<file path="src/rtl/proj_minhash_tracker_if.sv">
// Stream/result bundle between the k-mer shift buffer, the minhash tracker and
// the sketch collector.
//   master : producer side (drives k-mers and control, consumes the result)
//   slave  : tracker side (consumes k-mers, drives in_ready/result/overrun)
// Signals:
//   kmer        k-mer, element 0 is the newest symbol
//   kmer_valid  buffer full; kmer is valid this cycle
//   start_over  synchronous clear
//   seq_end     last k-mer of the sequence
//   in_ready    tracker accepting k-mers
//   min_hash    minimum hash of the sequence
//   kmer_count  k-mers hashed in the sequence
//   out_valid   result valid
//   out_ready   downstream accept
//   overrun     sticky: input arrived while in_ready was low
interface proj_minhash_tracker_if #(
  parameter int unsigned DATA_BITS = 2,
  parameter int unsigned KMER_LEN  = 16,
  parameter int unsigned CNT_BITS  = 16
);
  localparam int unsigned OUT_KMER = KMER_LEN * DATA_BITS;

  logic [KMER_LEN-1:0][DATA_BITS-1:0] kmer;
  logic                               kmer_valid;
  logic                               start_over;
  logic                               seq_end;
  logic                               in_ready;
  logic [OUT_KMER-1:0]                min_hash;
  logic [CNT_BITS-1:0]                kmer_count;
  logic                               out_valid;
  logic                               out_ready;
  logic                               overrun;

  modport master (
    output kmer, kmer_valid, start_over, seq_end, out_ready,
    input  in_ready, min_hash, kmer_count, out_valid, overrun
  );

  modport slave (
    input  kmer, kmer_valid, start_over, seq_end, out_ready,
    output in_ready, min_hash, kmer_count, out_valid, overrun
  );
endinterface

</file>
<file path="src/rtl/proj_minhash_tracker.sv">
// Minhash tracker: hashes every k-mer presented while the shift buffer is full
// through a 2-stage multiplicative hash, tracks the minimum hash and k-mer count
// of the current sequence, and on seq_end drains the pipeline and offers
// {min_hash, kmer_count} over a valid/ready handshake.
// Ports:
//   clk    clock
//   rst_n  asynchronous active-low reset
//   bus    proj_minhash_tracker_if.slave (k-mer input, control, result, overrun)
// Optional build macro:
//   PROJ_MINHASH_CANONICAL_EN  hash min(forward, reverse-complement) instead of
//                              the forward k-mer only; latency is unchanged.
module proj_minhash_tracker #(
  parameter int unsigned         DATA_BITS = 2,
  parameter int unsigned         KMER_LEN  = 16,
  parameter int unsigned         OUT_KMER  = KMER_LEN * DATA_BITS,
  parameter logic [OUT_KMER-1:0] HASH_SEED = '0,
  parameter logic [OUT_KMER-1:0] HASH_MULT = OUT_KMER'(32'h9E37_79B1),
  parameter int unsigned         CNT_BITS  = 16
) (
  input logic                   clk,
  input logic                   rst_n,
  proj_minhash_tracker_if.slave bus
);

  typedef enum logic [1:0] {StAccum, StDrain, StOutput} state_e;

  state_e              state_q, state_d;
  logic                s1_valid_q, s1_valid_d;
  logic [OUT_KMER-1:0] s1_q, s1_d;
  logic                s2_valid_q, s2_valid_d;
  logic [OUT_KMER-1:0] h_q, h_d;
  logic [OUT_KMER-1:0] min_q, min_d;
  logic [CNT_BITS-1:0] count_q, count_d;
  logic [OUT_KMER-1:0] min_hash_q, min_hash_d;
  logic [CNT_BITS-1:0] kmer_count_q, kmer_count_d;
  logic                out_valid_q, out_valid_d;
  logic                overrun_q, overrun_d;

  logic [OUT_KMER-1:0] fwd;
  logic [OUT_KMER-1:0] sel;
  logic [OUT_KMER-1:0] prod;
  logic                accept;

  assign fwd = bus.kmer;

`ifdef PROJ_MINHASH_CANONICAL_EN
  logic [KMER_LEN-1:0][DATA_BITS-1:0] rc;

  // Reverse symbol order and complement each symbol (A<->T, C<->G).
  always_comb begin
    for (int unsigned i = 0; i < KMER_LEN; i++) begin
      rc[i] = ~bus.kmer[KMER_LEN-1-i];
    end
  end

  assign sel = (OUT_KMER'(rc) < fwd) ? OUT_KMER'(rc) : fwd;
`else
  assign sel = fwd;
`endif

  // Product truncated to OUT_KMER bits (mod 2^OUT_KMER).
  assign prod   = s1_q * HASH_MULT;
  assign accept = (state_q == StAccum) && bus.kmer_valid;

  always_comb begin
    state_d      = state_q;
    s1_valid_d   = accept;
    s1_d         = s1_q;
    s2_valid_d   = s1_valid_q;
    h_d          = h_q;
    min_d        = min_q;
    count_d      = count_q;
    min_hash_d   = min_hash_q;
    kmer_count_d = kmer_count_q;
    out_valid_d  = out_valid_q;
    overrun_d    = overrun_q;

    if (accept) begin
      s1_d = sel ^ HASH_SEED;
    end
    if (s1_valid_q) begin
      h_d = prod ^ (prod >> (OUT_KMER / 2));
    end
    if (s2_valid_q) begin
      if (h_q < min_q) begin
        min_d = h_q;
      end
      if (count_q != '1) begin
        count_d = count_q + CNT_BITS'(1);
      end
    end

    if ((state_q != StAccum) && (bus.kmer_valid || bus.seq_end)) begin
      overrun_d = 1'b1;
    end

    unique case (state_q)
      StAccum: begin
        if (bus.seq_end) begin
          state_d = StDrain;
        end
      end
      StDrain: begin
        // Both stages empty means the last min/count update has landed.
        if (!s1_valid_q && !s2_valid_q) begin
          min_hash_d   = min_q;
          kmer_count_d = count_q;
          out_valid_d  = 1'b1;
          state_d      = StOutput;
        end
      end
      StOutput: begin
        if (bus.out_ready) begin
          out_valid_d = 1'b0;
          min_d       = '1;
          count_d     = '0;
          state_d     = StAccum;
        end
      end
      default: state_d = StAccum;
    endcase

    // start_over wins over everything else this cycle.
    if (bus.start_over) begin
      s1_valid_d  = 1'b0;
      s2_valid_d  = 1'b0;
      min_d       = '1;
      count_d     = '0;
      out_valid_d = 1'b0;
      overrun_d   = 1'b0;
      state_d     = StAccum;
    end
  end

  always_ff @(posedge clk or negedge rst_n) begin
    if (!rst_n) begin
      state_q      <= StAccum;
      s1_valid_q   <= 1'b0;
      s1_q         <= '0;
      s2_valid_q   <= 1'b0;
      h_q          <= '0;
      min_q        <= '1;
      count_q      <= '0;
      min_hash_q   <= '0;
      kmer_count_q <= '0;
      out_valid_q  <= 1'b0;
      overrun_q    <= 1'b0;
    end else begin
      state_q      <= state_d;
      s1_valid_q   <= s1_valid_d;
      s1_q         <= s1_d;
      s2_valid_q   <= s2_valid_d;
      h_q          <= h_d;
      min_q        <= min_d;
      count_q      <= count_d;
      min_hash_q   <= min_hash_d;
      kmer_count_q <= kmer_count_d;
      out_valid_q  <= out_valid_d;
      overrun_q    <= overrun_d;
    end
  end

  assign bus.in_ready   = (state_q == StAccum);
  assign bus.min_hash   = min_hash_q;
  assign bus.kmer_count = kmer_count_q;
  assign bus.out_valid  = out_valid_q;
  assign bus.overrun    = overrun_q;

endmodule

</file>
<file path="src/flat_wrapper.sv">
// flat-port wrapper written by rule: the top's interface ports become plain ports
module proj_minhash_tracker_flat 
#(
  parameter int unsigned         DATA_BITS = 2,
  parameter int unsigned         KMER_LEN  = 16,
  parameter int unsigned         OUT_KMER  = KMER_LEN * DATA_BITS,
  parameter logic [OUT_KMER-1:0] HASH_SEED = '0,
  parameter logic [OUT_KMER-1:0] HASH_MULT = OUT_KMER'(32'h9E37_79B1),
  parameter int unsigned         CNT_BITS  = 16
)
  (clk, rst_n, bus_kmer, bus_kmer_valid, bus_start_over, bus_seq_end, bus_out_ready, bus_in_ready, bus_min_hash, bus_kmer_count, bus_out_valid, bus_overrun);
  proj_minhash_tracker_if #(.DATA_BITS(DATA_BITS), .KMER_LEN(KMER_LEN), .CNT_BITS(CNT_BITS)) bus_i ();
  input logic clk;
  input logic rst_n;
  input wire logic [$bits(bus_i.kmer)-1:0] bus_kmer;
  input wire logic [$bits(bus_i.kmer_valid)-1:0] bus_kmer_valid;
  input wire logic [$bits(bus_i.start_over)-1:0] bus_start_over;
  input wire logic [$bits(bus_i.seq_end)-1:0] bus_seq_end;
  input wire logic [$bits(bus_i.out_ready)-1:0] bus_out_ready;
  output wire logic [$bits(bus_i.in_ready)-1:0] bus_in_ready;
  output wire logic [$bits(bus_i.min_hash)-1:0] bus_min_hash;
  output wire logic [$bits(bus_i.kmer_count)-1:0] bus_kmer_count;
  output wire logic [$bits(bus_i.out_valid)-1:0] bus_out_valid;
  output wire logic [$bits(bus_i.overrun)-1:0] bus_overrun;
  assign bus_i.kmer = bus_kmer;
  assign bus_i.kmer_valid = bus_kmer_valid;
  assign bus_i.start_over = bus_start_over;
  assign bus_i.seq_end = bus_seq_end;
  assign bus_i.out_ready = bus_out_ready;
  assign bus_in_ready = bus_i.in_ready;
  assign bus_min_hash = bus_i.min_hash;
  assign bus_kmer_count = bus_i.kmer_count;
  assign bus_out_valid = bus_i.out_valid;
  assign bus_overrun = bus_i.overrun;
  proj_minhash_tracker #(.DATA_BITS(DATA_BITS), .KMER_LEN(KMER_LEN), .OUT_KMER(OUT_KMER), .HASH_SEED(HASH_SEED), .HASH_MULT(HASH_MULT), .CNT_BITS(CNT_BITS)) u_core (.clk(clk), .rst_n(rst_n), .bus(bus_i));
endmodule
</file>
<file path="config.mk">
export PLATFORM = ihp-sg13g2
export DESIGN_NAME = proj_minhash_tracker_flat
export DESIGN_NICKNAME = d
export VERILOG_FILES = /design/src/rtl/proj_minhash_tracker_if.sv /design/src/rtl/proj_minhash_tracker.sv /design/src/flat_wrapper.sv
export SDC_FILE = /design/constraint.sdc
export NUM_CORES = 1
export LEC_CHECK = 0
export BUFFER_PORTS_ARGS = -buffer_cell sg13g2_buf_2
export CELL_PAD_IN_SITES_DETAIL_PLACEMENT = 1
export CELL_PAD_IN_SITES_GLOBAL_PLACEMENT = 1
export CORE_MARGIN = 25
export CORE_UTILIZATION = 54
export CTS_CLUSTER_SIZE = 5
export DETAILED_ROUTE_END_ITERATION = 8
export GPL_TIMING_DRIVEN = 0
export PLACE_DENSITY = 0.87
export SYNTH_ARGS = -nofsm -noshare
export SYNTH_HDL_FRONTEND = slang
export SYNTH_SLANG_ARGS = --single-unit
</file>
<file path="constraint.sdc">
create_clock -name clk -period 10.2 [get_ports clk]
set_input_delay 0 -clock clk [delete_from_list [all_inputs] [get_ports clk]]
set_output_delay 0 -clock clk [all_outputs]
set_load 0.02 [all_outputs]
</file>
* Word-level counts from Yosys, hierarchy flattened
Index checks and enable logic that the tools add are counted.
** Storage, ports and cells
- Input bits :: 38
- Bits in registers :: 166
- Logic and storage cells :: 57
** Cells by class
- $mul :: 1
- Bitwise logic cells :: 1
- Multiplexer cells :: 23
- Reduce and logical (&&, ||, !) cells :: 13
- Equality and inequality tests :: 6
- Order comparisons :: 1
- Add/subtract/negate cells :: 1
** Operator list (number)
- 2-to-1 mux 32 bit :: 5
- 2-to-1 mux 16 bit :: 5
- less-than comparator 32 bit :: 1
- multiplier 32 x 32 -> 32 bit, second input constant :: 1
- XOR 32 x 16 -> 32 bit :: 1
- adder 16 x 1 -> 16 bit, second input constant :: 1
- inequality test 16 bit, second input constant :: 1
- 2-to-1 mux 2 bit :: 4
- 2-to-1 mux 1 bit :: 7
- inequality test 3 bit, second input constant :: 2
- one-hot mux 2 bit (3 select lines) :: 1
- AND reduction 3 bit :: 2
- nonzero test 2 bit :: 2
- logical AND 1 bit :: 3
- inequality test 3 x 2 -> 1 bit, second input constant :: 1
- nonzero test 3 bit :: 1
- == test 2 x 1 -> 1 bit, second input constant :: 1
- == test 2 bit, second input constant :: 1
- zero test 1 bit :: 2
- zero test 2 bit :: 1
- one-hot mux 1 bit (2 select lines) :: 1
- AND reduction 2 bit :: 1
- logical OR 1 bit :: 1

* Logic depth before layout (Yosys ltp)
Gate-level depths: netlist (run 1).
- Depth in word-level cells :: 6
- Mapped depth :: 38

* Worst setup path after synthesis (run 1)
No wires, ideal clock.
- Kind :: register to register
- Start point :: reg u_core.s1_q[4]
- End point :: reg u_core.h_q[14]
- Stages on the path, launching flop included :: 34
- Period minus slack after synthesis :: 4.116 ns
- Arrival time :: 3.994 ns
- Data required time :: 10.078 ns
- Setup slack :: 6.084 ns
- Cell sequence :: dfrbpq_1 -> buf_8 -> xnor2_1 -> xnor2_1 -> mux2_1 -> mux2_1 -> a21o_2 -> buf_8 -> xor2_1 -> a221oi_1 -> or3_1 -> buf_8 -> a21oi_1 -> a221oi_1 -> a221oi_1 -> a221oi_1 -> nand3b_1 -> a21oi_2 -> nor2_2 -> o21ai_1 -> o21ai_1 -> buf_4 -> o21ai_1 -> o21ai_1 -> buf_4 -> o21ai_1 -> nand3_1 -> a21oi_2 -> nor2_2 -> o21ai_1 -> a21oi_2 -> xnor2_1 -> xnor2_1 -> mux2_1
** On the way
- Cells in the longest elaborated chain, start to end :: 2
** Ends and longest elaborated chain
- from (decl) :: RTL line proj_minhash_tracker.sv:29 : logic [OUT_KMER-1:0] s1_q, s1_d;
- from (signal assigned) :: RTL line proj_minhash_tracker.sv:139 : s1_q <= '0;
- from (signal assigned) :: RTL line proj_minhash_tracker.sv:151 : s1_q <= s1_d;
- multiplier 32 x 32 -> 32 bit :: RTL line proj_minhash_tracker.sv:62 : assign prod = s1_q * HASH_MULT;
- XOR 32 x 16 -> 32 bit :: RTL line proj_minhash_tracker.sv:82 : h_d = prod ^ (prod >> (OUT_KMER / 2));
- to (signal assigned) :: RTL line proj_minhash_tracker.sv:141 : h_q <= '0;
- to (signal assigned) :: RTL line proj_minhash_tracker.sv:153 : h_q <= h_d;
- to (decl) :: RTL line proj_minhash_tracker.sv:31 : logic [OUT_KMER-1:0] h_q, h_d;
No other way between the ends.
A chain may end at the register's enable or synchronous reset.

* Final worst setup path (run 1)
- Start point :: reg u_core.s1_q[4]
- End point :: reg u_core.h_q[15]
The elaborated chain is that of the path after synthesis.

==> results of run 1 <==
==> cell usage in the layout (no fill, tap or decap), drive strengths merged, types with 6 or more instances in the layout <==
cell type / instances
buf: 621
xnor2: 420
nor2: 306
nand2: 297
o21ai: 277
a21oi: 215
dfrbpq: 166
xor2: 142
mux2: 99
and2: 88
nor2b: 78
nor3: 76
inv: 73
a21o: 68
a22oi: 66
a221oi: 59
nand3: 58
nand2b: 54
or2: 36
dlygate4sd3: 36
nand4: 25
or3: 15
nand3b: 14
nor4: 12
and3: 12
and4: 11
or4: 6
==> how the worst max path moves through the flow <==
| stage | cells past startpoint | from | slack (ns) | to |
|---|---|---|---|---|
| floorplan | 33 | u_core.s1_q[4] | 6.08 | u_core.h_q[14] |
| global placement | 33 | u_core.s1_q[6] | 4.96 | u_core.h_q[14] |
| detailed placement | 39 | u_core.s1_q[4] | 3.61 | u_core.h_q[14] |
| CTS | 37 | u_core.s1_q[4] | 3.48 | u_core.h_q[15] |
| global route | 37 | u_core.s1_q[4] | 2.96 | u_core.h_q[15] |
| finish | 37 | u_core.s1_q[4] | 3.34 | u_core.h_q[15] |
==> metal layers <==
| metal | vias to the layer above | routed length [um] | GRT usage, % | part of all wire, % |
|---|---|---|---|---|
| Metal1 | 10780 | - | - | - |
| Metal2 | 11460 | 58750 | 40.81 | 47 |
| Metal3 | 1673 | 49940 | 23.42 | 40 |
| Metal4 | 134 | 14110 | 2.708 | 11 |
| Metal5 | - | 1493 | 0.2450 | 1.2 |
==> cells in the mapped netlist (all sizes together) <==
library cell    n  area (sq um)
inv            67         366.5
or4             6         87.09
a221oi         59         856.4
and2           88         800.2
nor2b          78         707.6
and4           11         159.7
nand2b         54         489.9
mux2           99          1796
nor3           76         696.7
or3            15         190.5
nand4          25         272.2
buf           296          2713
nor2          306          2228
a22oi          66         716.0
or2            36         326.6
dfrbpq        166          8132
a21oi         215          1972
xor2          142          2061
mux4            1         38.10
a21o           68         865.5
o21ai         277          2513
and3           12         152.4
xnor2         420          6096
nand2         297          2156
nor4           12         130.6
nand3b         14         177.8
nand3          58         526.2
==> sequential cells by signal (all words and copies together) (netlist names) <==
signal / flops
u_core.bus.kmer_count: 16
u_core.bus.min_hash: 32
u_core.bus.out_valid: 1
u_core.bus.overrun: 1
u_core.count_q: 16
u_core.h_q: 32
u_core.min_q: 32
u_core.s1_q: 32
u_core.s1_valid_q: 1
u_core.s2_valid_q: 1
u_core.state_q: 2
==> area by class of cell <==
cell class	instances	area share (%)
clock buffers	49	3.623
inverters	67	0.8828
flip-flops and latches	166	19.59
plain buffers	296	6.534
repair buffers	312	6.621
multi-input cells	2435	62.67
clock inverters	6	0.07867
==> kinds of logic (layout without fill, tap and decap cells) <==
logic type,after synthesis,count (layout)
AOI/OAI and AO/OA,685,685
buffers and inverters,363,730
DFF,166,166
xor gates and xnor gates,562,562
muxes,100,100
and+or+nand+nor,1088,1088
==> worst register-to-register path, delay by kind of cell, from the launching register on <==
kind / cells / stage delay (ns)
simple gates: 3 / 0.52
mux: 1 / 0.13
compound gates: 9 / 1.43
xor+xnor: 10 / 1.72
flops: 1 / 0.20
buf+inv: 14 / 2.73
==> through the flow <==
stage	instances	instance area (sq um)	worst slack, ns	hold WS [ns]
2_1_floorplan	2964	37230	6.084	0.09701
3_3_place_gp	3051	38020	4.963	0.1917
3_5_place_dp	3240	39390	3.605	0.1946
4_1_cts	3331	41520	3.483	0.06292
5_1_grt	3331	41520	2.958	0.07929
6_report	3331	41520	3.340	0.1509
==> what timing repair did <==
action / in CTS / in global routing
gates resized for setup: 0 / 0
hold endpoints to repair: 37 / 0
hold buffers: 36 / 0
setup buffers: 0 / 0
==> metrics.txt, run 1 <==
Worst-Skew Late Latency approximately 0.4 ns; routed length per instance about 37 um; Mean Syn Cell Area ~13 sq um; global-route wire length before repair between 150000 and 200000 um; internal reg-to-reg setup slack between 3 and 4 ns; worst-path fanout max 8; Post-Syn Area approximately 37000 sq um; simple-gate share of the synthesized area 24.45%; critical path data required time roughly 10 ns; Starting DRT DRC Count 2451; status complete, but fails checks; failing checks fanout limit; number of distinct library cells after synthesis 37; crit start category flop; initial antenna violation count 0; Setup Crit Path Kind reg -> reg; Initial Util about 54%; Die ar. 97700 sq um; Finished Core Util 60.73%; max-fanout violation count 1; Compound-Gate Fraction of Synth Area a little under a fifth; mux contribution to synthesized area around 4.9%; hold path cells 3; Critical path buffers and inverters 14; FF/Latch Area slightly above 8000 sq um; Setup crit end kind flop; Reg-to-Reg End u_core.h_q[15]; vias in the first global route 22730; total grt overflow 0; CP max stage delay roughly 0.38 ns; tap cell count 0; nets around 3400; HPWL after DPL a little under 100000 um; YS warnings 1; final setup fails 0; largest family of logic cells by synthesized area simple AND/OR/NAND/NOR gates; syn_nets about 3000; largest net degree at the start of global routing 17; RR Startpoint u_core.s1_q[4]; family with the most delay on the worst path buffers and inverters; register area share after synthesis between 20% and 30%; clk sinks roughly 170; worst reg-to-reg path cell count 37; I/O Buffers 87; DRT antenna net count 0; Fmax about 150 MHz; die height roughly 310 um; hold path startpoint bus_kmer[6]; top-level I/O count 89; DR DRC count 0; RSZ-0062 raised after global routing no; Total GRT Usage between 10% and 20%; Hold EP u_core.s1_q[6]; share of cells above drive strength 1 6.905%; CTS buffer count roughly 50; Clock Tree Root buf_8; # Max-Cap Violations 0; fill count 5110; Syn Inst Count between 2000 and 3000; Worst EP arrival approximately 7.1 ns; DR vias/cell about 7.2; core area about 68000 sq um; Worst Hold Class in -> reg; Layout area overhead 11.51%; Longest Clk Path Bufs 3; Final Max Slew Viols 0; max_slew headroom between 80% and 90%; n_diodes 0; placer congestion estimate roughly 0.6; Final Skew roughly 0.032 ns; H-Tree Depth 5; CTS tree built; fin crit share roughly two thirds; TritonRoute pass-1 iters 5; Rows 69; XOR/XNOR Fraction of Synth Area 21.91%; Yosys reg bits about 170; Reg clk slew, reported paths 0.04 ns; DRT Wirelength ~120000 um; Die Wd 312.6 um; via count around 24000; final setup TNS 0 ns; area taken by multi-input logic gates between 20000 and 30000 sq um; slowest CP cell a221oi_1; Final min period roughly 6.9 ns; Least-Margin Pin Slew 0.4310 ns; endpoints failing hold 0
Power of run 1 is not shown: default switching activity piles up to over one toggle a cycle in this logic, so the estimate is an artifact.
==> inputs of run 2 (changes only) <==
--- a/config.mk
+++ b/config.mk
@@ -9,11 +9,11 @@
 export CELL_PAD_IN_SITES_DETAIL_PLACEMENT = 1
 export CELL_PAD_IN_SITES_GLOBAL_PLACEMENT = 1
 export CORE_MARGIN = 25
-export CORE_UTILIZATION = 54
+export CORE_UTILIZATION = 50
 export CTS_CLUSTER_SIZE = 5
 export DETAILED_ROUTE_END_ITERATION = 8
 export GPL_TIMING_DRIVEN = 0
-export PLACE_DENSITY = 0.87
+export PLACE_DENSITY = 0.81
 export SYNTH_ARGS = -nofsm -noshare
 export SYNTH_HDL_FRONTEND = slang
 export SYNTH_SLANG_ARGS = --single-unit
==> constraint.sdc (replaced) <==
create_clock -name clk -period 6.8 [get_ports clk]
set_input_delay 0 -clock clk [delete_from_list [all_inputs] [get_ports clk]]
set_output_delay 0 -clock clk [all_outputs]
set_load 0.02 [all_outputs]
==> run 2 against run 1 <==
Net effect:
- the flow still finishes with violations (fanout limit)
- register-to-register slack worse by 3.0 ns
- setup slack worse by 3.0 ns
- die area up 6.7%
- core utilization down 3.8 points
- sequential cell count unchanged
- maximum frequency up 7.0%
- cell area up 0.20%
- first-iteration DRC count down 14%
- non-clock buffer count up 5
- sequential share of layout area about the same
- critical endpoint is now u_core.h_q[14]
==> metrics.txt, run 2 (same netlist as run 1, synthesis figures left out) <==
Worst Hold Class in -> async; initial antenna violation count 1 (+1); Die Wd 322.9 um (+3.3%); Least-Margin Pin Slew 0.4535 ns (+0.02243 ns); Starting DRT DRC Count 2115 (-14%); Rows 71 (+2.9%); Longest Clk Path Bufs 3 (unchanged); Reg clk slew, reported paths 0.04 ns (about the same); Fmax 156.0 MHz (+7.0%); routed length per instance 35.55 um (-4.7%); CP max stage delay 0.26 ns (-0.12 ns); placer congestion estimate 0.5777 (-1.0%); final setup TNS 0 ns (unchanged); RSZ-0062 raised after global routing no; final setup fails 0 (unchanged); Reg-to-Reg End u_core.h_q[14]; total grt overflow 0 (unchanged); n_diodes 0 (unchanged); vias in the first global route 22350 (-1.7%); Initial Util 50.97% (-3.5 points); Critical Path Most Common Cell xnor2_1; Setup Crit Path Kind reg -> reg; CTS buffer count 49 (unchanged); tap cell count 0 (unchanged); endpoints failing hold 0 (unchanged); nets 3370 (+0.15%); max_slew headroom 81.92% (-0.89 points); DRT antenna net count 0 (unchanged); Clock Tree Root buf_8; max-fanout violation count 1 (unchanged); TritonRoute pass-1 iters 7 (+2); Die ar. 104200 sq um (+6.7%); clk sinks 166 (unchanged); worst-path fanout max 8 (unchanged); Final min period 6.410 ns (-0.4495 ns); HPWL after DPL 97570 um (+0.64%); die height 322.9 um (+3.3%); DR DRC count 0 (unchanged); status complete, but fails checks; DRT Wirelength 118600 um (-4.6%); Setup crit end kind flop; largest net degree at the start of global routing 17 (unchanged); crit start category flop; commonest non-fill, non-tap cells in the layout xnor2_1 (420), buf_1 (400), nor2_1 (304), nand2_1 (297), o21ai_1 (277); I/O Buffers 87 (unchanged); CTS tree built; Worst-Skew Late Latency 0.40 ns (about the same); failing checks fanout limit; share of cells above drive strength 1 7.044% (+0.14 points); critical path data required time 7.07 ns (-3.39 ns); via count 23120 (-3.8%); commonest non-fill, non-tap cell in the layout xnor2_1; worst reg-to-reg path cell count 40 (+8.1%); DR vias/cell 6.930 (-4.0%); internal reg-to-reg setup slack 0.39 ns (-2.95 ns); Worst EP arrival 6.68 ns (-0.44 ns); global-route wire length before repair 174000 um (-4.1%); core area 73040 sq um (+6.9%); Layout area overhead 11.74%; slowest CP cell buf_1; Final Skew 0.03253 ns (+0.0005812 ns); # Max-Cap Violations 0 (unchanged); H-Tree Depth 5 (unchanged); Final Max Slew Viols 0 (unchanged); RR Startpoint u_core.s1_q[4]; Total GRT Usage 14.68% (-1.6 points); fin crit share 94.27% (+27 points); top-level I/O count 89 (unchanged)
[run 2: layout make-up]
cell class	count	area, sq um
flip-flops and latches	166	8132
inverters	67	366.5
multi-input cells	2435	26020
fillers	5397	31440
clock inverters	6	32.66
clock buffers	49	1504
repair buffers	317	2832
plain buffers	296	2713
[run 2: per-stage QoR]
| step | cells | area [sq um] | worst slack, ns | utilization [%] | hold WS [ns] |
|---|---|---|---|---|---|
| 4_1_cts | 3332 | 41530 | 0.07454 | 56.86 | 0.07898 |
| 3_5_place_dp | 3240 | 39390 | 0.1489 | 53.93 | 0.1941 |
| 5_1_grt | 3336 | 41600 | 0.04270 | 56.95 | 0.09529 |
| 2_1_floorplan | 2964 | 37230 | 2.684 | - | 0.09701 |
| 3_3_place_gp | 3051 | 38020 | 1.539 | 52.05 | 0.1916 |
| 6_report | 3336 | 41600 | 0.3899 | 56.95 | 0.1286 |
[run 2: worst max-delay path: cells and delay by family, from the launching register on]
family          cells  cell delay, ns
compound gates      8            0.95
xor+xnor           10            1.47
buf+inv            15            2.72
flops               1            0.19
mux                 1            0.12
simple gates        6            0.83
[run 2: worst max-delay path by stage]
stage	slack (ns)	to	cells past startpoint	startpoint
floorplan	2.68	u_core.h_q[14]	33	u_core.s1_q[4]
global placement	1.54	u_core.h_q[14]	33	u_core.s1_q[6]
detailed placement	0.15	u_core.h_q[14]	39	u_core.s1_q[4]
CTS	0.07	u_core.h_q[14]	39	u_core.s1_q[4]
global route	0.04	u_core.h_q[14]	40	u_core.s1_q[4]
finish	0.39	u_core.h_q[14]	40	u_core.s1_q[4]
[run 2: timing repair]
action	CTS	global route
setup buffers	0	4
hold endpoints to repair	37	0
endpoints found under the setup margin	0	11
resized for setup	0	2
hold buffers	37	0
[run 2: per-layer routing]
metal / part of all wire (%) / vias up / GRT usage [%] / wire length, um
Metal1: - / 10790 / - / -
Metal2: 48 / 10960 / 35.89 / 56960
Metal3: 42 / 1280 / 21.96 / 49510
Metal4: 9.2 / 88 / 2.131 / 10890
Metal5: 1.0 / - / 0.3075 / 1236
Power of run 2 is left out for the same reason.
==> inputs of run 3 (changes only) <==
--- a/config.mk
+++ b/config.mk
@@ -5,15 +5,17 @@
 export SDC_FILE = /design/constraint.sdc
 export NUM_CORES = 1
 export LEC_CHECK = 0
+export ABC_AREA = 1
 export BUFFER_PORTS_ARGS = -buffer_cell sg13g2_buf_2
 export CELL_PAD_IN_SITES_DETAIL_PLACEMENT = 1
 export CELL_PAD_IN_SITES_GLOBAL_PLACEMENT = 1
 export CORE_MARGIN = 25
-export CORE_UTILIZATION = 50
+export CORE_UTILIZATION = 49
 export CTS_CLUSTER_SIZE = 5
 export DETAILED_ROUTE_END_ITERATION = 8
 export GPL_TIMING_DRIVEN = 0
 export PLACE_DENSITY = 0.81
+export SLEW_MARGIN = 20
 export SYNTH_ARGS = -nofsm -noshare
 export SYNTH_HDL_FRONTEND = slang
 export SYNTH_SLANG_ARGS = --single-unit
==> run 3 against run 2 <==
Net effect:
- the run still ends with fanout limit unresolved
- first-iteration DRC count is 52% lower
- cell count is 14% lower
- clock skew is 0.0073 ns lower
- sequential share of layout area is 3.4 points higher
- cell area is 15% lower
- die area is 11% lower
- hold slack worse by 0.059 ns
- register-to-register slack better by 1.6 ns
- critical endpoint is now u_core.h_q[13]
==> metrics.txt, run 3 <==
status complete, but fails checks; failing checks fanout limit; top_reg_cell synth dfrbpq_1; Reg-to-Reg End u_core.h_q[13]; DR DRC count 0 (unchanged); area taken by multi-input logic gates 20290 sq um (-22%); worst reg-to-reg path cell count 35 (-13%); total grt overflow 0 (unchanged); top-level I/O count 89 (unchanged); max-fanout violation count 1 (unchanged); n_diodes 0 (unchanged); Setup crit end u_core.h_q[13]; # Max-Cap Violations 0 (unchanged); crit start category flop; H-Tree Depth 5 (unchanged); Clock Tree Root buf_8; Final Max Slew Viols 0 (unchanged); largest net degree at the start of global routing 17 (unchanged); internal reg-to-reg setup slack 2.02 ns (+1.63 ns); Final min period 4.782 ns (-1.628 ns); YS warnings 1 (unchanged); worst-path fanout max 8 (unchanged); commonest non-fill, non-tap cell in the layout nand2_1; register area share after synthesis 25.55% (+3.7 points); Yosys reg bits 166 (unchanged); Die ar. 92950 sq um (-11%); Final Skew 0.02524 ns (-0.007287 ns); Critical Path Most Common Cell nand2_2; CP startpoint u_core.s1_q[5]; DRT antenna net count 0 (unchanged); Least-Margin Pin Slew 0.3578 ns (-0.09566 ns); number of distinct library cells after synthesis 32 (-14%); commonest non-fill, non-tap cells in the layout nand2_1 (417), xnor2_1 (314), inv_1 (310), a21oi_1 (230), nor2_1 (208); syn_nets 2631 (-12%); HPWL after DPL 65200 um (-33%); fill count 4823 (-11%); Setup crit end kind flop; vias in the first global route 17290 (-23%); post-synth top area share 25.55% (+3.7 points); placer congestion estimate 0.5104 (-12%); CP max stage delay 0.26 ns (about the same); clk sinks 166 (unchanged); pre-CTS setup slack 2.087 ns (+1.938 ns); TritonRoute pass-1 iters 4 (-3); fin crit share 70.32% (-24 points); final setup TNS 0 ns (unchanged); worst setup margin 2.018 ns (+1.628 ns); I/O Buffers 87 (unchanged); die height 304.9 um (-5.6%); Reg clk slew, reported paths 0.04 ns (about the same); Layout area overhead 11.33%; via count 17020 (-26%); Post-synth top cells nand2_1 (417), xnor2_1 (314), inv_1 (304), a21oi_1 (230), nor2_1 (208); DRT Wirelength 78470 um (-34%); core area 64430 sq um (-12%); Mean Syn Cell Area 12.28 sq um (-2.3%); routed length per instance 27.39 um (-23%); Total GRT Usage 10.97% (-3.7 points); most numerous cell in the Yosys netlist nand2_1; initial antenna violation count 0 (-1); Die Wd 304.9 um (-5.6%); CTS buffer count 49 (unchanged); nets 2899 (-14%); area leader, netlist dfrbpq_1; RR Startpoint u_core.s1_q[5]; Initial Util 49.41% (-1.6 points); CTS tree built; Worst Hold Class in -> async; Post-Syn Area 31830 sq um (-14%); top cells by area, synth dfrbpq_1 (26%), xnor2_1 (14%), nand2_1 (9.5%); share of cells above drive strength 1 11.62% (+4.6 points); Starting DRT DRC Count 1017 (-52%); max_slew headroom 85.73% (+3.8 points); Syn Inst Count 2593 (-13%); Longest Clk Path Bufs 3 (unchanged); slowest CP cell buf_1; global-route wire length before repair 119900 um (-31%); tap cell count 0 (unchanged); Worst-Skew Late Latency 0.39 ns (about the same); Worst EP arrival 5.04 ns (-1.64 ns); Fmax 209.1 MHz (+34%); final setup fails 0 (unchanged); Rows 67 (-5.6%); critical path data required time 7.06 ns (about the same); FF/Latch Area 8132 sq um (unchanged); DR vias/cell 5.941 (-14%); endpoints failing hold 0 (unchanged); Setup Crit Path Kind reg -> reg; RSZ-0062 raised after global routing no
==> run 3: logic make-up (layout without fill, tap and decap cells) <==
kind of cell | after synthesis | in the layout | share of synthesized area, %
multiplexers | 17 | 17 | 0.9689
XOR/XNOR | 487 | 487 | 22.21
AO/OA/AOI/OAI | 432 | 432 | 13.10
buffers and inverters | 431 | 703 | 10.70
AND/OR/NAND/NOR | 1060 | 1060 | 27.48
flip-flops | 166 | 166 | 25.55
==> run 3: how the worst min path moves through the flow <==
stage	end	slack, ns	cells past startpoint
after floorplan	u_core.bus.kmer_count[0]	0.1	0
after global placement	u_core.s1_q[18]	0.18	3
after detailed placement	u_core.s1_q[16]	0.18	3
after CTS	u_core.s1_q[6]	0.05	2
after global routing	u_core.s1_q[6]	0.08	2
final	u_core.s1_q[6]	0.07	2
==> run 3: layer usage <==
layer	GRT usage [%]	vias to the layer above	routed length, um	share of wire [%]
Metal5	0	-	4	0.0051
Metal4	0.4995	2	3529	4.5
Metal3	16.19	431	31810	41
Metal2	28.54	7810	43130	55
Metal1	-	8779	-	-
==> run 3: worst max-delay path: cells and delay by family (launching register included) <==
| kind | cells | cell delay [ns] |
|---|---|---|
| buf+inv | 5 | 0.78 |
| simple gates | 16 | 1.34 |
| xor+xnor | 10 | 1.79 |
| flops | 1 | 0.22 |
| compound gates | 4 | 0.54 |
==> run 3: what timing repair did <==
item,in CTS,in global routing
gates resized for setup,0,0
hold buffers,37,0
setup buffers,0,0
endpoints found under the hold margin,37,0
==> run 3: area by class of cell <==
cell class	instances	area share [%]
plain buffers	111	4.598
clock inverters	6	0.09216
repair buffers	217	5.837
flip-flops and latches	166	22.95
multi-input cells	1996	57.27
inverters	320	5.017
clock buffers	49	4.244
==> run 3: stage by stage <==
stage | hold WS [ns] | utilization [%] | std cells | area [sq um]
final | 0.06934 | 55.00 | 2865 | 35440
after global routing | 0.08076 | 55.00 | 2865 | 35440
after detailed placement | 0.1797 | 51.67 | 2772 | 33290
after global placement | 0.1750 | 50.63 | 2680 | 32620
after CTS | 0.04942 | 54.99 | 2864 | 35430
after floorplan | 0.09701 | - | 2593 | 31830
Power of run 3 is left out for the same reason.
